**config.mk**
```make
export PLATFORM = asap7
export DESIGN_NAME = rep_sync_supervisor_flat
export DESIGN_NICKNAME = d
export VERILOG_FILES = /design/src/rtl/rep_sync_pkg.sv /design/src/rtl/rep_sync_supervisor_if.sv /design/src/rtl/rep_sync_ch.sv /design/src/rtl/rep_sync_supervisor.sv /design/src/flat_wrapper.sv
export SDC_FILE = /design/constraint.sdc
export NUM_CORES = 1
export LEC_CHECK = 0
export BUFFER_PORTS_ARGS = -buffer_cell BUFx2_ASAP7_75t_R
export CORE_MARGIN = 1
export CORE_UTILIZATION = 54
export CORNER = BC
export DETAILED_ROUTE_END_ITERATION = 7
export MAX_ROUTING_LAYER = M5
export PLACE_DENSITY = 0.89
export SLEW_MARGIN = 0
export SYNTH_ARGS = -nofsm -noshare
export SYNTH_HDL_FRONTEND = slang
export SYNTH_SLANG_ARGS = --single-unit
export TNS_END_PERCENT = 20
```
**constraint.sdc**
```tcl
# times in ps, capacitances in fF
create_clock -name clk -period 245 [get_ports clk]
set_clock_uncertainty 15 [all_clocks]
set_input_delay 12.25 -clock clk [delete_from_list [all_inputs] [get_ports clk]]
set_output_delay 12.25 -clock clk [all_outputs]
set_load 0.5 [all_outputs]
```
**src/rtl/rep_sync_pkg.sv**
```systemverilog
// Shared types and constants for the repetition-number sync supervisor.
package rep_sync_pkg;

  typedef enum logic [1:0] {
    ST_IDLE  = 2'd0,
    ST_TRACK = 2'd1,
    ST_RESET = 2'd2,
    ST_LOCK  = 2'd3
  } ch_state_e;

  localparam int unsigned MODE_PULSE = 0;
  localparam int unsigned MODE_LEVEL = 1;

  localparam int unsigned RN_W_DEF  = 8;
  localparam int unsigned CNT_W_DEF = 4;

endpackage

```
**src/rtl/rep_sync_supervisor_if.sv**
```systemverilog
// Receive-side compare bus and per-channel status outputs of the supervisor.
interface rep_sync_supervisor_if #(
  parameter int unsigned N_CH  = 2,
  parameter int unsigned RN_W  = 8,
  parameter int unsigned CNT_W = 4
);
  logic [N_CH-1:0]       rx_stb;
  logic [N_CH*RN_W-1:0]  crn;
  logic [N_CH*RN_W-1:0]  rn;
  logic [N_CH-1:0]       clr;
  logic [N_CH-1:0]       rst;
  logic [N_CH-1:0]       in_sync;
  logic [N_CH-1:0]       fault;
  logic [N_CH*CNT_W-1:0] mis_cnt;

  modport master (output rx_stb, crn, rn, clr, input rst, in_sync, fault, mis_cnt);
  modport slave  (input rx_stb, crn, rn, clr, output rst, in_sync, fault, mis_cnt);
endinterface

```
**src/rtl/rep_sync_ch.sv**
```systemverilog
// Single-channel sync supervisor: mismatch counter, resync reset FSM, retry lockout.
module rep_sync_ch
  import rep_sync_pkg::*;
#(
  parameter int unsigned RN_W      = RN_W_DEF,
  parameter int unsigned CNT_W     = CNT_W_DEF,
  parameter int unsigned MAX_RX    = 11,
  parameter int unsigned MODE      = MODE_PULSE,
  parameter int unsigned RST_PULSE = 4,
  parameter int unsigned MAX_RETRY = 3
) (
  input  logic             clk,
  input  logic             rst_n,
  input  logic             rx_stb_i,
  input  logic [RN_W-1:0]  crn_i,
  input  logic [RN_W-1:0]  rn_i,
  input  logic             clr_i,
  output logic             rst_o,
  output logic             in_sync_o,
  output logic             fault_o,
  output logic [CNT_W-1:0] mis_cnt_o
);

  localparam int unsigned PW  = (RST_PULSE > 1) ? $clog2(RST_PULSE) : 1;
  localparam int unsigned RTW = $clog2(MAX_RETRY + 1);
  localparam logic [CNT_W-1:0] MIS_LIM    = CNT_W'(MAX_RX);
  localparam logic [PW-1:0]    PULSE_LAST = PW'(RST_PULSE - 1);
  localparam logic [RTW-1:0]   RETRY_LIM  = RTW'(MAX_RETRY);

  ch_state_e        state_q;
  logic [CNT_W-1:0] mis_cnt_q;
  logic [PW-1:0]    pulse_q;
  logic [RTW-1:0]   retry_q;
  logic             rst_q;
  logic             in_sync_q;
  logic             fault_q;

  logic             match_c;
  logic [CNT_W-1:0] mis_inc_c;
  logic [RTW-1:0]   retry_inc_c;

  assign match_c     = (crn_i == rn_i);
  assign mis_inc_c   = mis_cnt_q + CNT_W'(1);
  assign retry_inc_c = retry_q + RTW'(1);

  // Leaving TRACK at the limit keeps the counter saturated at MAX_RX.
  always_ff @(posedge clk or negedge rst_n) begin
    if (!rst_n) begin
      state_q   <= ST_IDLE;
      mis_cnt_q <= '0;
      pulse_q   <= '0;
      retry_q   <= '0;
      rst_q     <= 1'b0;
      in_sync_q <= 1'b0;
      fault_q   <= 1'b0;
    end else if (clr_i) begin
      state_q   <= ST_IDLE;
      mis_cnt_q <= '0;
      pulse_q   <= '0;
      retry_q   <= '0;
      rst_q     <= 1'b0;
      in_sync_q <= 1'b0;
      fault_q   <= 1'b0;
    end else begin
      case (state_q)
        ST_IDLE, ST_TRACK: begin
          if (rx_stb_i) begin
            state_q <= ST_TRACK;
            if (match_c) begin
              mis_cnt_q <= '0;
              in_sync_q <= 1'b1;
              retry_q   <= '0;
            end else begin
              in_sync_q <= 1'b0;
              mis_cnt_q <= mis_inc_c;
              if (mis_inc_c == MIS_LIM) begin
                state_q <= ST_RESET;
                rst_q   <= 1'b1;
                pulse_q <= '0;
              end
            end
          end
        end
        ST_RESET: begin
          if (MODE == MODE_LEVEL) begin
            if (rx_stb_i && match_c) begin
              state_q   <= ST_TRACK;
              rst_q     <= 1'b0;
              mis_cnt_q <= '0;
              in_sync_q <= 1'b1;
            end
          end else if (pulse_q == PULSE_LAST) begin
            rst_q     <= 1'b0;
            mis_cnt_q <= '0;
            retry_q   <= retry_inc_c;
            if (retry_inc_c == RETRY_LIM) begin
              state_q <= ST_LOCK;
              fault_q <= 1'b1;
            end else begin
              state_q <= ST_TRACK;
            end
          end else begin
            pulse_q <= pulse_q + PW'(1);
          end
        end
        ST_LOCK: begin
          rst_q <= 1'b0;
        end
        default: state_q <= ST_IDLE;
      endcase
    end
  end

  assign rst_o     = rst_q;
  assign in_sync_o = in_sync_q;
  assign fault_o   = fault_q;
  assign mis_cnt_o = mis_cnt_q;

endmodule

```
**src/rtl/rep_sync_supervisor.sv**
```systemverilog
// N_CH independent repetition-number sync supervisors on shared packed buses.
module rep_sync_supervisor
  import rep_sync_pkg::*;
#(
  parameter int unsigned N_CH      = 2,
  parameter int unsigned RN_W      = RN_W_DEF,
  parameter int unsigned CNT_W     = CNT_W_DEF,
  parameter int unsigned MAX_RX    = 11,
  parameter int unsigned MODE      = MODE_PULSE,
  parameter int unsigned RST_PULSE = 4,
  parameter int unsigned MAX_RETRY = 3
) (
  input  logic                  clk,
  input  logic                  rst_n,
  rep_sync_supervisor_if.slave  bus
);

  if (N_CH < 1) begin : g_bad_n_ch
    $error("rep_sync_supervisor: N_CH must be >= 1");
  end
  if (MAX_RX < 1 || MAX_RX >= (32'd1 << CNT_W)) begin : g_bad_max_rx
    $error("rep_sync_supervisor: MAX_RX must satisfy 1 <= MAX_RX < 2**CNT_W");
  end
  if (MODE > MODE_LEVEL) begin : g_bad_mode
    $error("rep_sync_supervisor: MODE must be 0 or 1");
  end
  if (RST_PULSE < 1 || MAX_RETRY < 1) begin : g_bad_pulse_retry
    $error("rep_sync_supervisor: RST_PULSE and MAX_RETRY must be >= 1");
  end

  logic [N_CH-1:0]       rst_w;
  logic [N_CH-1:0]       in_sync_w;
  logic [N_CH-1:0]       fault_w;
  logic [N_CH*CNT_W-1:0] mis_cnt_w;

  for (genvar i = 0; i < N_CH; i++) begin : g_ch
    rep_sync_ch #(
      .RN_W      (RN_W),
      .CNT_W     (CNT_W),
      .MAX_RX    (MAX_RX),
      .MODE      (MODE),
      .RST_PULSE (RST_PULSE),
      .MAX_RETRY (MAX_RETRY)
    ) u_ch (
      .clk       (clk),
      .rst_n     (rst_n),
      .rx_stb_i  (bus.rx_stb[i]),
      .crn_i     (bus.crn[i*RN_W +: RN_W]),
      .rn_i      (bus.rn[i*RN_W +: RN_W]),
      .clr_i     (bus.clr[i]),
      .rst_o     (rst_w[i]),
      .in_sync_o (in_sync_w[i]),
      .fault_o   (fault_w[i]),
      .mis_cnt_o (mis_cnt_w[i*CNT_W +: CNT_W])
    );
  end

  assign bus.rst     = rst_w;
  assign bus.in_sync = in_sync_w;
  assign bus.fault   = fault_w;
  assign bus.mis_cnt = mis_cnt_w;

endmodule

```
**src/flat_wrapper.sv**
```systemverilog
// flat-port wrapper written by rule: the top's interface ports become plain ports
module rep_sync_supervisor_flat import rep_sync_pkg::*;
#(
  parameter int unsigned N_CH      = 2,
  parameter int unsigned RN_W      = RN_W_DEF,
  parameter int unsigned CNT_W     = CNT_W_DEF,
  parameter int unsigned MAX_RX    = 11,
  parameter int unsigned MODE      = MODE_PULSE,
  parameter int unsigned RST_PULSE = 4,
  parameter int unsigned MAX_RETRY = 3
)
  (clk, rst_n, bus_rx_stb, bus_crn, bus_rn, bus_clr, bus_rst, bus_in_sync, bus_fault, bus_mis_cnt);
  rep_sync_supervisor_if #(.N_CH(N_CH), .RN_W(RN_W), .CNT_W(CNT_W)) bus_i ();
  input  logic clk;
  input  logic rst_n;
  input wire logic [$bits(bus_i.rx_stb)-1:0] bus_rx_stb;
  input wire logic [$bits(bus_i.crn)-1:0] bus_crn;
  input wire logic [$bits(bus_i.rn)-1:0] bus_rn;
  input wire logic [$bits(bus_i.clr)-1:0] bus_clr;
  output wire logic [$bits(bus_i.rst)-1:0] bus_rst;
  output wire logic [$bits(bus_i.in_sync)-1:0] bus_in_sync;
  output wire logic [$bits(bus_i.fault)-1:0] bus_fault;
  output wire logic [$bits(bus_i.mis_cnt)-1:0] bus_mis_cnt;
  assign bus_i.rx_stb = bus_rx_stb;
  assign bus_i.crn = bus_crn;
  assign bus_i.rn = bus_rn;
  assign bus_i.clr = bus_clr;
  assign bus_rst = bus_i.rst;
  assign bus_in_sync = bus_i.in_sync;
  assign bus_fault = bus_i.fault;
  assign bus_mis_cnt = bus_i.mis_cnt;
  rep_sync_supervisor #(.N_CH(N_CH), .RN_W(RN_W), .CNT_W(CNT_W), .MAX_RX(MAX_RX), .MODE(MODE), .RST_PULSE(RST_PULSE), .MAX_RETRY(MAX_RETRY)) u_core (.clk(clk), .rst_n(rst_n), .bus(bus_i));
endmodule
```
==> out/metrics.yaml, run 1 <==
use_m3_pct: 14.61
cts.sinks: 26
crit_slowest_cell: "DFFASRHQNx1"
synth_comb_area_leader: "simple AND/OR/NAND/NOR gates"
die_w_um: 8.967
grt_pass1_wl_um: 800
p_leak_nw: 17.03
status: "finished, final reports clean"
num_antenna_cells: 0
pre_cts_slack_ps: 37.37
synth-adder-area-share_pct: 0
drc: 0
cp-start-kind: "flip-flop"
utilization_pct: 71.13
grt_most_used_layer: "M2"
place_hpwl_um: 392.6
synth_cell_types: 31
gp_congestion: 0.5320
synthSimpleGateAreaFrac_pct: 22.69
crit_chain: "INVx1 > NAND2x1 > AND2x2 > AO21x1 > OA31x2"
layout_setup_ws_ps: 29.14
worst_slew_pin_slew_ps: 83.71
cts_root_buf: "BUFx2"
core_area_um2: 46.66
drt_first_pass_iters: 2
r2r_slack_ps: 29
min_period_ps: 215.9
vias: 2023
cts_tree: "done"
drt_iter0_markers: 14
die_h_um: 8.967
synth-seq-cells: 26
clkLatencyLatePin_ps: 37
reg2regPathDepth: 5
finalSetupTns_ps: 0
rr_endpoint: "u_core.g_ch[1].u_ch.retry_q[1]"
synth_compound_area_share_pct: 20.24
fmax_mhz: 4633
drtAntennaViolNets: 0
fin_area_um2: 33.18
synth_top_cell_area_share_pct: 37.60
totalWireLength_um: 482
htree_levels: 1
grt_usage_pct: 10.11
globalRoutem4Util_pct: 1.364
grt_max_degree: 27
crit_path_max_fanout: 9
slowest_delay_ps: 68
grt_pass1_vias: 1957
numPortBuffers: 51
dieArea_um2: 80.41
fillers: 265
synth_warnings: 1
criticalPathCategory: "reg -> reg"
hold_viol_final: 0
finalCritPeriodShare_pct: 88.11
endpoint_kind: "flip-flop"
synth-xor-area-share_pct: 11.12
fin_nets: 316
synthTopCellsByArea: "DFFASRHQNx1 38%, XNOR2x2 9.8%, AND3x1 4.7%, NAND2x1 4.3%, INVx1 4.2%"
critPathArrivalTime_ps: 225
drv_slew: 0
peakVddDrop_mv: 2.849
area_growth_pct: 26.58
syn_inst: 190
seq_area_frac_synth_pct: 37.60
worstPathRequired_ps: 254
hold_class: "in -> async"
drt-vias-per-instance: 6.187
syn_area_per_cell_um2: 0.1380
drive_gt1_share_pct: 41.52
relSlewSlack_pct: 73.84
clk_pin_slew_ps: 32
row_count: 25
p_per_area_nw_per_um2: 9652
cts_buffers: 3
start_util_pct: 56.19
boundaryPins: 52
place_area_um2: 31.55
clockBufferDepth: 2
wire_per_inst_um: 1.474
syn-cell-area_um2: 26.22
finalSetupViolations: 0
final_common_cell: "BUFx2"
gr-total-overflow: 0
m2_usage_pct: 17.50
rsz0062_at_grt: "false"
synth_top_area_cell: "DFFASRHQNx1"
layout_common_cells: "71 x BUFx2, 26 x DFFASRHQNx1, 26 x TIEHIx1"
regToRegStartpoint: "u_core.g_ch[1].u_ch.state_q[1]"
cap_violations: 0
[area by class of cell]
cell class                      count  area, um2  area share, %
Timing Repair Buffer               68      4.957          14.94
Tap cell                           50      1.458          4.394
Clock buffer                        4     0.3937          1.186
Tie cell                           26      1.137          3.427
Multi-Input combinational cell    126      14.17          42.71
Inverter                           27      1.210          3.647
Sequential cell                    26      9.856          29.70
[power breakdown]
group	leakage (nW)	internal (W)	switching [W]
registers	2.70	0.000118	0.0000176
logic	14.0	0.0000580	0.0000434
clock network	0.283	0.0000353	0.0000481
[synthesized netlist by cell type]
| master | count |
|---|---|
| INVx1 | 25 |
| AND5x1 | 2 |
| AOI211x1 | 2 |
| NOR2x1 | 3 |
| AO32x1 | 1 |
| AND4x1 | 8 |
| BUFx6f | 2 |
| OR3x1 | 8 |
| AND2x4 | 2 |
| NAND2x1 | 13 |
| OA21x2 | 6 |
| BUFx2 | 6 |
| AOI21x1 | 5 |
| AO21x1 | 12 |
| INVx2 | 2 |
| OA211x2 | 2 |
| DFFASRHQNx1 | 26 |
| AO21x2 | 1 |
| AO221x1 | 3 |
| XNOR2x2 | 16 |
| AND2x2 | 6 |
| TIEHIx1 | 1 |
| OR4x1 | 4 |
| XNOR2x1 | 2 |
| OA31x2 | 4 |
| AND3x1 | 14 |
| OR2x2 | 4 |
| AO22x1 | 1 |
| BUFx4f | 1 |
| BUFx3 | 1 |
| OAI21x1 | 7 |
[worst max-delay path: cells and delay by family, from the launching register on]
family | cells | cell delay [ps]
AOI/OAI and AO/OA | 2 | 51
and+or+nand+nor | 2 | 42
DFF | 1 | 68
buffers and inverters | 1 | 26
[metal layers]
layer / vias to the layer above / routed length [um] / share of wire [%]
M5: 0 / 43 / 8.9
M4: 41 / 41 / 8.5
M3: 137 / 224 / 46
M1: 788 / - / -
M7: - / 0 / 0
M2: 1057 / 173 / 36
M6: 0 / 0 / 0
[timing repair]
item	in CTS	in global routing
setup buffers	0	0
hold buffers	17	0
endpoints found under the hold margin	41	0
setup endpoints to repair	0	0
gates resized for setup	0	0
[cell families after synthesis]
family,after synthesis
AO/OA/AOI/OAI,44
other,1
XOR/XNOR,18
buffers and inverters,37
flip-flops,26
AND/OR/NAND/NOR,64
[sequential cells by signal, indices dropped and copies added, names as in the netlist]
register	flops
u_core.g_ch.u_ch.in_sync_o	2
u_core.g_ch.u_ch.state_q	4
u_core.g_ch.u_ch.retry_q	4
u_core.g_ch.u_ch.rst_o	2
u_core.g_ch.u_ch.mis_cnt_o	8
u_core.g_ch.u_ch.pulse_q	4
u_core.g_ch.u_ch.fault_o	2
[metrics by stage]
| stage | hold slack, ps | total power, W | std cells |
|---|---|---|---|
| final | 0.6155 | 0.0003203 | 327 |
| after CTS | 1.387 | 0.0003214 | 327 |
| after detailed placement | 11.33 | 0.0002355 | 306 |
| after global placement | 10.86 | 0.0002337 | 306 |
| after global routing | 1.633 | 0.0003308 | 327 |
| after floorplan | -19.65 | 0.0002067 | 215 |
[how the worst max path moves through the flow]
| stage | startpoint | end | slack [ps] | cells after the start |
|---|---|---|---|---|
| 2_1_floorplan | u_core.g_ch[0].u_ch.state_q[1] | u_core.g_ch[0].u_ch.mis_cnt_o[3] | 63 | 6 |
| 3_3_place_gp | u_core.g_ch[1].u_ch.state_q[1] | u_core.g_ch[1].u_ch.retry_q[1] | 42 | 5 |
| 3_5_place_dp | u_core.g_ch[1].u_ch.state_q[1] | u_core.g_ch[1].u_ch.retry_q[1] | 37 | 5 |
| 4_1_cts | u_core.g_ch[1].u_ch.state_q[1] | u_core.g_ch[1].u_ch.retry_q[1] | 31 | 5 |
| 5_1_grt | u_core.g_ch[1].u_ch.state_q[1] | u_core.g_ch[1].u_ch.retry_q[1] | 23 | 5 |
| 6_report | u_core.g_ch[1].u_ch.state_q[1] | u_core.g_ch[1].u_ch.retry_q[1] | 29 | 5 |
(Power assumes the default switching activity.)
==> run 2, diff against run 1 <==
Settings changed: ABC_AREA from default to 1, ABC_CLOCK_PERIOD_IN_PS from default to 245, CORE_UTILIZATION 54 to 56, PLACE_DENSITY 0.89 to 0.82.
==> run 2 against run 1 <==
Against the previous run:
- sequential cell count stayed put
- setup slack better by 8.6 ps
- hold slack worse by 0.074 ps
- critical path type unchanged
==> out/metrics.yaml, run 2 <==
status: "finished, final reports clean"  # unchanged
num_antenna_cells: 0  # unchanged
gr-total-overflow: 0  # unchanged
totalWireLength_um: 497  # was 482 um
syn-cell-area_um2: 32.94  # was 26.22 um2
grt_pass1_vias: 2228  # was 1957
cts_tree: "done"  # unchanged
seq_area_frac_synth_pct: 29.92  # was 37.60%
cts_setup_buffers: 0  # unchanged
p_int_w: 0.0002212  # was 0.0002112 W
relSlewSlack_pct: 72.78  # was 73.84%
drtAntennaViolNets: 0  # unchanged
start_util_pct: 57.22  # was 56.19%
syn_area_per_cell_um2: 0.1272  # was 0.1380 um2
finalSetupTns_ps: 0  # unchanged
largest_reg_flops: 8  # unchanged
drt_first_pass_iters: 4  # was 2
htree_levels: 1  # unchanged
drt-vias-per-instance: 5.562  # was 6.187
fin_nets: 385  # was 316
clkLatencyLatePin_ps: 38  # was 37 ps
syn_inst: 259  # was 190
wire_per_inst_um: 1.236  # was 1.474 um
synth_commonest_cells: "45 x NAND2x1, 33 x INVx1, 32 x NOR2x1"  # was 26 x DFFASRHQNx1, 25 x INVx1, 16 x XNOR2x2
clk_pin_slew_ps: 35  # was 32 ps
cts.sinks: 26  # unchanged
wl_m4_um: 42  # was 41 um
routed.top_layer: "M5"  # unchanged
place_hpwl_um: 435.8  # was 392.6 um
ctsResizeCount: 0  # unchanged
synth_warnings: 1  # unchanged
vias: 2236  # was 2023
final_common_cell: "BUFx2"  # unchanged
hold_ws_ps: 0.5414  # was 0.6155 ps
die_w_um: 9.669  # was 8.967 um
pwr-share-clk_pct: 19.1  # was 26.0%
drive_gt1_share_pct: 38.44  # was 41.52%
synth-seq-cells: 26  # unchanged
seqPwrFrac_pct: 35.2  # was 42.3%
synth_cell_types: 23  # was 31
hold_class: "in -> async"  # unchanged
dieArea_um2: 93.49  # was 80.41 um2
ys.flop_type: "DFFASRHQNx1"  # unchanged
cp-start-kind: "flip-flop"  # unchanged
numPortBuffers: 51  # unchanged
worst_slew_pin_slew_ps: 87.10  # was 83.71 ps
finalCritPeriodShare_pct: 84.61  # was 88.11%
die_h_um: 9.669  # was 8.967 um
grt_pass1_wl_um: 851  # was 800 um
finalSetupViolations: 0  # unchanged
worstPathRequired_ps: 254  # about the same
clockBufferDepth: 2  # unchanged
p_sw_share_pct: 38.71  # was 34.06%
switchingPower_w: 0.0001397  # was 0.0001091 W
boundaryPins: 52  # unchanged
pwr-share-comb_pct: 45.7  # was 31.6%
criticalPathCategory: "reg -> reg"  # unchanged
drt_iter0_markers: 30  # was 14
cts_root_buf: "BUFx2"  # unchanged
cts_buffers: 3  # unchanged
cap_violations: 0  # unchanged
drv_slew: 0  # unchanged
fmax_mhz: 4824  # was 4633 MHz
drc: 0  # unchanged
p_per_area_nw_per_um2: 8987  # was 9652 nW/um2
synth_top_area_cell: "DFFASRHQNx1"  # unchanged
wl_m2_um: 183  # was 173 um
crit_path_max_fanout: 10  # was 9
wl_m3_um: 235  # was 224 um
critPathArrivalTime_ps: 216  # was 225 ps
area_growth_pct: 21.96  # was 26.58%
row_count: 28  # was 25
hold_viol_final: 0  # unchanged
grt_usage_pct: 9.132  # was 10.11%
core_area_um2: 57.56  # was 46.66 um2
p_leak_nw: 22.94  # was 17.03 nW
layout_common_cells: "68 x BUFx2, 45 x NAND2x1, 33 x INVx1"  # was 71 x BUFx2, 26 x DFFASRHQNx1, 26 x TIEHIx1
min_period_ps: 207.3  # was 215.9 ps
synth.most_common_cell: "NAND2x1"  # was DFFASRHQNx1
holdBufCountCts: 14  # was 17
synth_top_cell_area_share_pct: 29.92  # was 37.60%
async_flop_share_pct: 100.0  # unchanged
endpoint_kind: "flip-flop"  # unchanged
gp_congestion: 0.5411  # was 0.5320
grt_max_degree: 27  # unchanged
synthTopCellsByArea: "DFFASRHQNx1 30%, NAND2x1 12%, XOR2x2 11%, NOR2x1 8.5%, XNOR2x2 7.8%"  # was DFFASRHQNx1 38%, XNOR2x2 9.8%, AND3x1 4.7%, NAND2x1 4.3%, INVx1 4.2%
peakVddDrop_mv: 2.840  # was 2.849 mV
rsz0062_at_grt: "false"  # unchanged
run 2: cell count changes in the layout (fill, tap and decap cells not counted), sizes merged, moves of 6 or more:
cell   previous run  this run
AND3             14         6
AND4              8         2
AOI21             5        12
INV              27        39
NAND2            13        48
NOR2              3        36
OAI21             7        20
OR3               8         0
XOR2              0        23
run 2: cells by family after synthesis:
group	count (synthesis)	share of synthesized area, %
flops	26	29.92
compound gates	46	15.36
xor+xnor	39	19.03
simple gates	102	28.42
other cells	1	0.1328
buf+inv	45	7.127
run 2: layer usage:
| layer | vias to the layer above | GRT usage (%) |
|---|---|---|
| M1 | 933 | - |
| M6 | 0 | - |
| M3 | 108 | 14.14 |
| M5 | 0 | 3.075 |
| M4 | 37 | 1.905 |
| M2 | 1158 | 15.09 |
| M7 | - | - |
run 2: worst max-delay path, cell delays in order (launching register included):
cell and delay, ps:
DFFASRHQNx1 54, INVx3 11, NAND2x2 16, INVx3 10, OA21x2 16, NOR2x2 24, NOR2x2 13, XOR2x1 19
NOR2x1 9
run 2: final timing paths:
| path | startpoint | to | slack, ps | cells past startpoint |
|---|---|---|---|---|
| max | u_core.g_ch[1].u_ch.state_q[1] | u_core.g_ch[1].u_ch.mis_cnt_o[1] | 38 | 8 |
| min | rst_n | u_core.g_ch[1].u_ch.fault_o | 0.5 | 4 |
| max reg2reg | u_core.g_ch[1].u_ch.state_q[1] | u_core.g_ch[1].u_ch.mis_cnt_o[1] | 38 | 8 |
| min reg2reg | u_core.g_ch[1].u_ch.rst_o | u_core.g_ch[1].u_ch.rst_o | 26 | 1 |
| max in group asynchronous | rst_n | u_core.g_ch[0].u_ch.state_q[1] | 192 | 4 |
| min in group clk | bus_clr[0] | u_core.g_ch[0].u_ch.in_sync_o | 1 | 4 |
run 2: area by class of cell:
type | count | area, um2
clock buffers | 3 | 0.2187
clock inverters | 1 | 0.07290
fillers | 338 | 17.39
inverters | 38 | 1.823
multi-input cells | 187 | 20.69
flip-flops and latches | 26 | 9.856
well taps | 56 | 1.633
tie cells | 26 | 1.137
repair buffers | 65 | 4.739
run 2: metrics by stage:
step                      instances  util (%)  setup slack [ps]  instance area, um2  power [W]
after floorplan                 284         -             54.76               34.03  0.0002508
after global placement          384     67.50             48.38               38.86  0.0002896
after detailed placement        384     67.50             46.97               38.86  0.0002913
after CTS                       402     69.78             39.62               40.17  0.0003633
after global routing            402     69.78             32.70               40.17  0.0003743
final                           402     69.78             37.70               40.17  0.0003610
run 2: power by group through the flow:
stage | clock [W] | combinational (W) | sequential (W)
after floorplan | 0 | 0.000121 | 0.000129
after global placement | 0 | 0.000159 | 0.000130
after detailed placement | 0 | 0.000161 | 0.000131
after CTS | 0.0000701 | 0.000166 | 0.000127
after global routing | 0.0000737 | 0.000173 | 0.000128
final | 0.0000689 | 0.000165 | 0.000127
==> run 3, diff against run 2 <==
Settings changed: ABC_AREA 1 to 0, ABC_CLOCK_PERIOD_IN_PS 245 to 185, CORE_UTILIZATION 56 to 49, PLACE_DENSITY 0.82 to 0.78.
Clock period 245 ps to 185 ps, I/O delays scaled along.
==> run 3 against run 2 <==
Against the previous run:
- the flow now finishes with violations (negative setup slack)
- sequential cell count did not move
- fmax increased by 11%
- clock power grew 63%
- first-iteration DRC count shrank 3.3%
- combinational power decreased by 6%
- via count down 4.0%
- non-clock buffer count up 30
- routed wire length up 5.2%
- global-route usage grew 0.87 points
- largest cell class unchanged
==> out/metrics.yaml, run 3 (synthesis results as in run 1) <==
status: "finished, violations left"  # was finished, final reports clean
violations: "negative setup slack"
min-delay-start: "bus_rx_stb[0]"
hold_class: "in -> reg"  # was in -> async
multi_input_area_um2: 14.43  # was 20.69 um2
drive_gt1_share_pct: 49.01  # was 38.44%
pwr-share-comb_pct: 35.2  # was 45.7%
instances_no_fill: 356  # was 402
drv_slew: 0  # unchanged
finalCritPeriodShare_pct: 100.9  # was 84.61%
pre_cts_slack_ps: -5.502  # was 46.97 ps
p_per_area_nw_per_um2: 12300  # was 8987 nW/um2
fillers: 299  # was 338
drt_first_pass_iters: 2  # was 4
fin_nets: 343  # was 385
gr-total-overflow: 0  # unchanged
numPortBuffers: 51  # unchanged
regToRegStartpoint: "u_core.g_ch[1].u_ch.state_q[1]"  # unchanged
worst_slew_pin_slew_ps: 84.98  # was 87.10 ps
row_count: 26  # was 28
clkLatencyLatePin_ps: 38  # about the same
grt_max_degree: 27  # unchanged
reg2regPathDepth: 5  # was 8
seqPwrFrac_pct: 39.6  # was 35.2%
cts.sinks: 26  # unchanged
rr_endpoint: "u_core.g_ch[1].u_ch.retry_q[1]"  # was u_core.g_ch[1].u_ch.mis_cnt_o[1]
crit_chain: "BUFx3 > OR3x1 > OR2x2 > OAI21x1 > OA31x2"  # was INVx3 > NAND2x2 > INVx3 > OA21x2 > NOR2x2 > NOR2x2 > XOR2x1 > NOR2x1
finalSetupTns_ps: -1.651  # was 0 ps
num_antenna_cells: 0  # unchanged
cts_tree: "done"  # unchanged
cts_buffers: 3  # unchanged
cts_root_buf: "BUFx2"  # unchanged
gp_congestion: 0.5270  # was 0.5411
totalWireLength_um: 523  # was 497 um
vias: 2147  # was 2236
layout_setup_ws_ps: -1.651  # was 37.70 ps
switchingPower_w: 0.0001499  # was 0.0001397 W
rsz0062_at_grt: "true"  # was false
path_delay_family: "flip-flops"  # was simple AND/OR/NAND/NOR gates
criticalPathCategory: "reg -> reg"  # unchanged
dp_cells: 328  # was 384
grt_pass1_vias: 2059  # was 2228
drt_iter0_markers: 29  # was 30
min_period_ps: 186.7  # was 207.3 ps
die_w_um: 9.314  # was 9.669 um
drt-vias-per-instance: 6.031  # was 5.562
core_area_um2: 50.80  # was 57.56 um2
endpoint_kind: "flip-flop"  # unchanged
start_util_pct: 51.61  # was 57.22%
cap_violations: 0  # unchanged
die_h_um: 9.314  # was 9.669 um
drtAntennaViolNets: 0  # unchanged
final_common_cell: "BUFx2"  # unchanged
boundaryPins: 52  # unchanged
crit_slowest_cell: "DFFASRHQNx1"  # unchanged
worst-path-buf-inv: 1  # was 2
seqCellArea_um2: 9.856  # unchanged
finalSetupViolations: 1  # was 0
clk_pin_slew_ps: 33  # was 35 ps
min_to: "u_core.g_ch[0].u_ch.in_sync_o"
slowest_delay_ps: 63  # was 54 ps
critPathArrivalTime_ps: 199  # was 216 ps
r2r_slack_ps: -2  # was 38 ps
hold_depth: 5
pwr-share-clk_pct: 25.3  # was 19.1%
wire_per_inst_um: 1.469  # was 1.236 um
grt_pass1_wl_um: 879  # was 851 um
htree_levels: 1  # unchanged
cp-start-kind: "flip-flop"  # unchanged
p_sw_share_pct: 33.91  # was 38.71%
peakVddDrop_mv: 4.538  # was 2.840 mV
dieArea_um2: 86.75  # was 93.49 um2
p_int_w: 0.0002922  # was 0.0002212 W
clockBufferDepth: 2  # unchanged
worstPathRequired_ps: 198  # was 254 ps
p_leak_nw: 20.59  # was 22.94 nW
largest_reg_flops: 8  # unchanged
layout_common_cells: "72 x BUFx2, 26 x DFFASRHQNx1, 26 x TIEHIx1"  # was 68 x BUFx2, 45 x NAND2x1, 33 x INVx1
drc: 0  # unchanged
crit_path_max_fanout: 6  # was 10
hold_viol_final: 0  # unchanged
area_growth_pct: 37.10  # was 21.96%
hold_ws_ps: 1.335  # was 0.5414 ps
fmax_mhz: 5358  # was 4824 MHz
place_hpwl_um: 400.3  # was 435.8 um
relSlewSlack_pct: 73.44  # was 72.78%
grt_usage_pct: 10.01  # was 9.132%
[run 3: changes by cell type in the layout (fill, tap and decap cells not counted), sizes merged, moves of 6 or more]
cell,delta
NAND2,-35
NOR2,-33
BUF,+31
XOR2,-23
OAI21,-13
INV,-12
AND3,+8
OR3,+8
AOI21,-7
AND4,+6
[run 3: area by class of cell]
| type | count | area share [%] |
|---|---|---|
| Timing Repair Buffer | 95 | 20.49 |
| Sequential cell | 26 | 27.42 |
| Clock buffer | 4 | 1.095 |
| Multi-Input combinational cell | 126 | 40.16 |
| Tap cell | 52 | 4.219 |
| Inverter | 27 | 3.448 |
| Tie cell | 26 | 3.164 |
[run 3: per-layer routing]
| layer | wire, um | up-vias | global-route usage (%) | share of wire, % |
|---|---|---|---|---|
| M6 | 0 | 0 | - | 0 |
| M5 | 31 | 0 | 3.377 | 5.9 |
| M2 | 201 | 1123 | 18.07 | 38 |
| M7 | 0 | - | - | 0 |
| M3 | 242 | 146 | 14.84 | 46 |
| M1 | - | 842 | - | - |
| M4 | 49 | 36 | 1.266 | 9.4 |
[run 3: worst register-to-register path, delay by kind of cell, from the launching register on]
family	cells	stage delay [ps]
AOI/OAI and AO/OA	2	31
DFF	1	63
and+or+nand+nor	2	46
buffers and inverters	1	22
[run 3: stage by stage]
stage | util, % | instance area, um2 | power (W)
2_1_floorplan | - | 27.31 | 0.0002737
3_3_place_gp | 65.79 | 33.42 | 0.0003220
3_5_place_dp | 65.79 | 33.42 | 0.0003235
4_1_cts | 70.06 | 35.59 | 0.0004427
5_1_grt | 70.75 | 35.94 | 0.0004574
6_report | 70.75 | 35.94 | 0.0004421
[run 3: how the worst max path moves through the flow]
stage	end	slack (ps)	cells past startpoint	from
finish	u_core.g_ch[1].u_ch.retry_q[1]	-2	5	u_core.g_ch[1].u_ch.state_q[1]
CTS	u_core.g_ch[1].u_ch.retry_q[1]	-1	5	u_core.g_ch[1].u_ch.state_q[1]
detailed placement	u_core.g_ch[1].u_ch.mis_cnt_o[3]	-6	5	u_core.g_ch[1].u_ch.state_q[1]
global placement	u_core.g_ch[1].u_ch.retry_q[1]	-3	5	u_core.g_ch[1].u_ch.state_q[1]
global route	u_core.g_ch[1].u_ch.retry_q[1]	-6	5	u_core.g_ch[1].u_ch.state_q[1]
floorplan	u_core.g_ch[0].u_ch.mis_cnt_o[3]	3	6	u_core.g_ch[0].u_ch.state_q[1]
[run 3: repair_timing]
item                       4_1_cts  5_1_grt
hold endpoints to repair        42        0
pin swaps                        4        4
gates resized for setup          2        5
hold buffers                    18        0
setup buffers                    5        1
setup endpoints to repair       11       12
[run 3: power groups by stage]
stage | sequential [W] | combinational (W) | clock, W
final | 0.000175 | 0.000155 | 0.000112
after global routing | 0.000176 | 0.000163 | 0.000118
after CTS | 0.000174 | 0.000154 | 0.000114
after detailed placement | 0.000179 | 0.000145 | 0
after global placement | 0.000178 | 0.000143 | 0
after floorplan | 0.000180 | 0.0000932 | 0
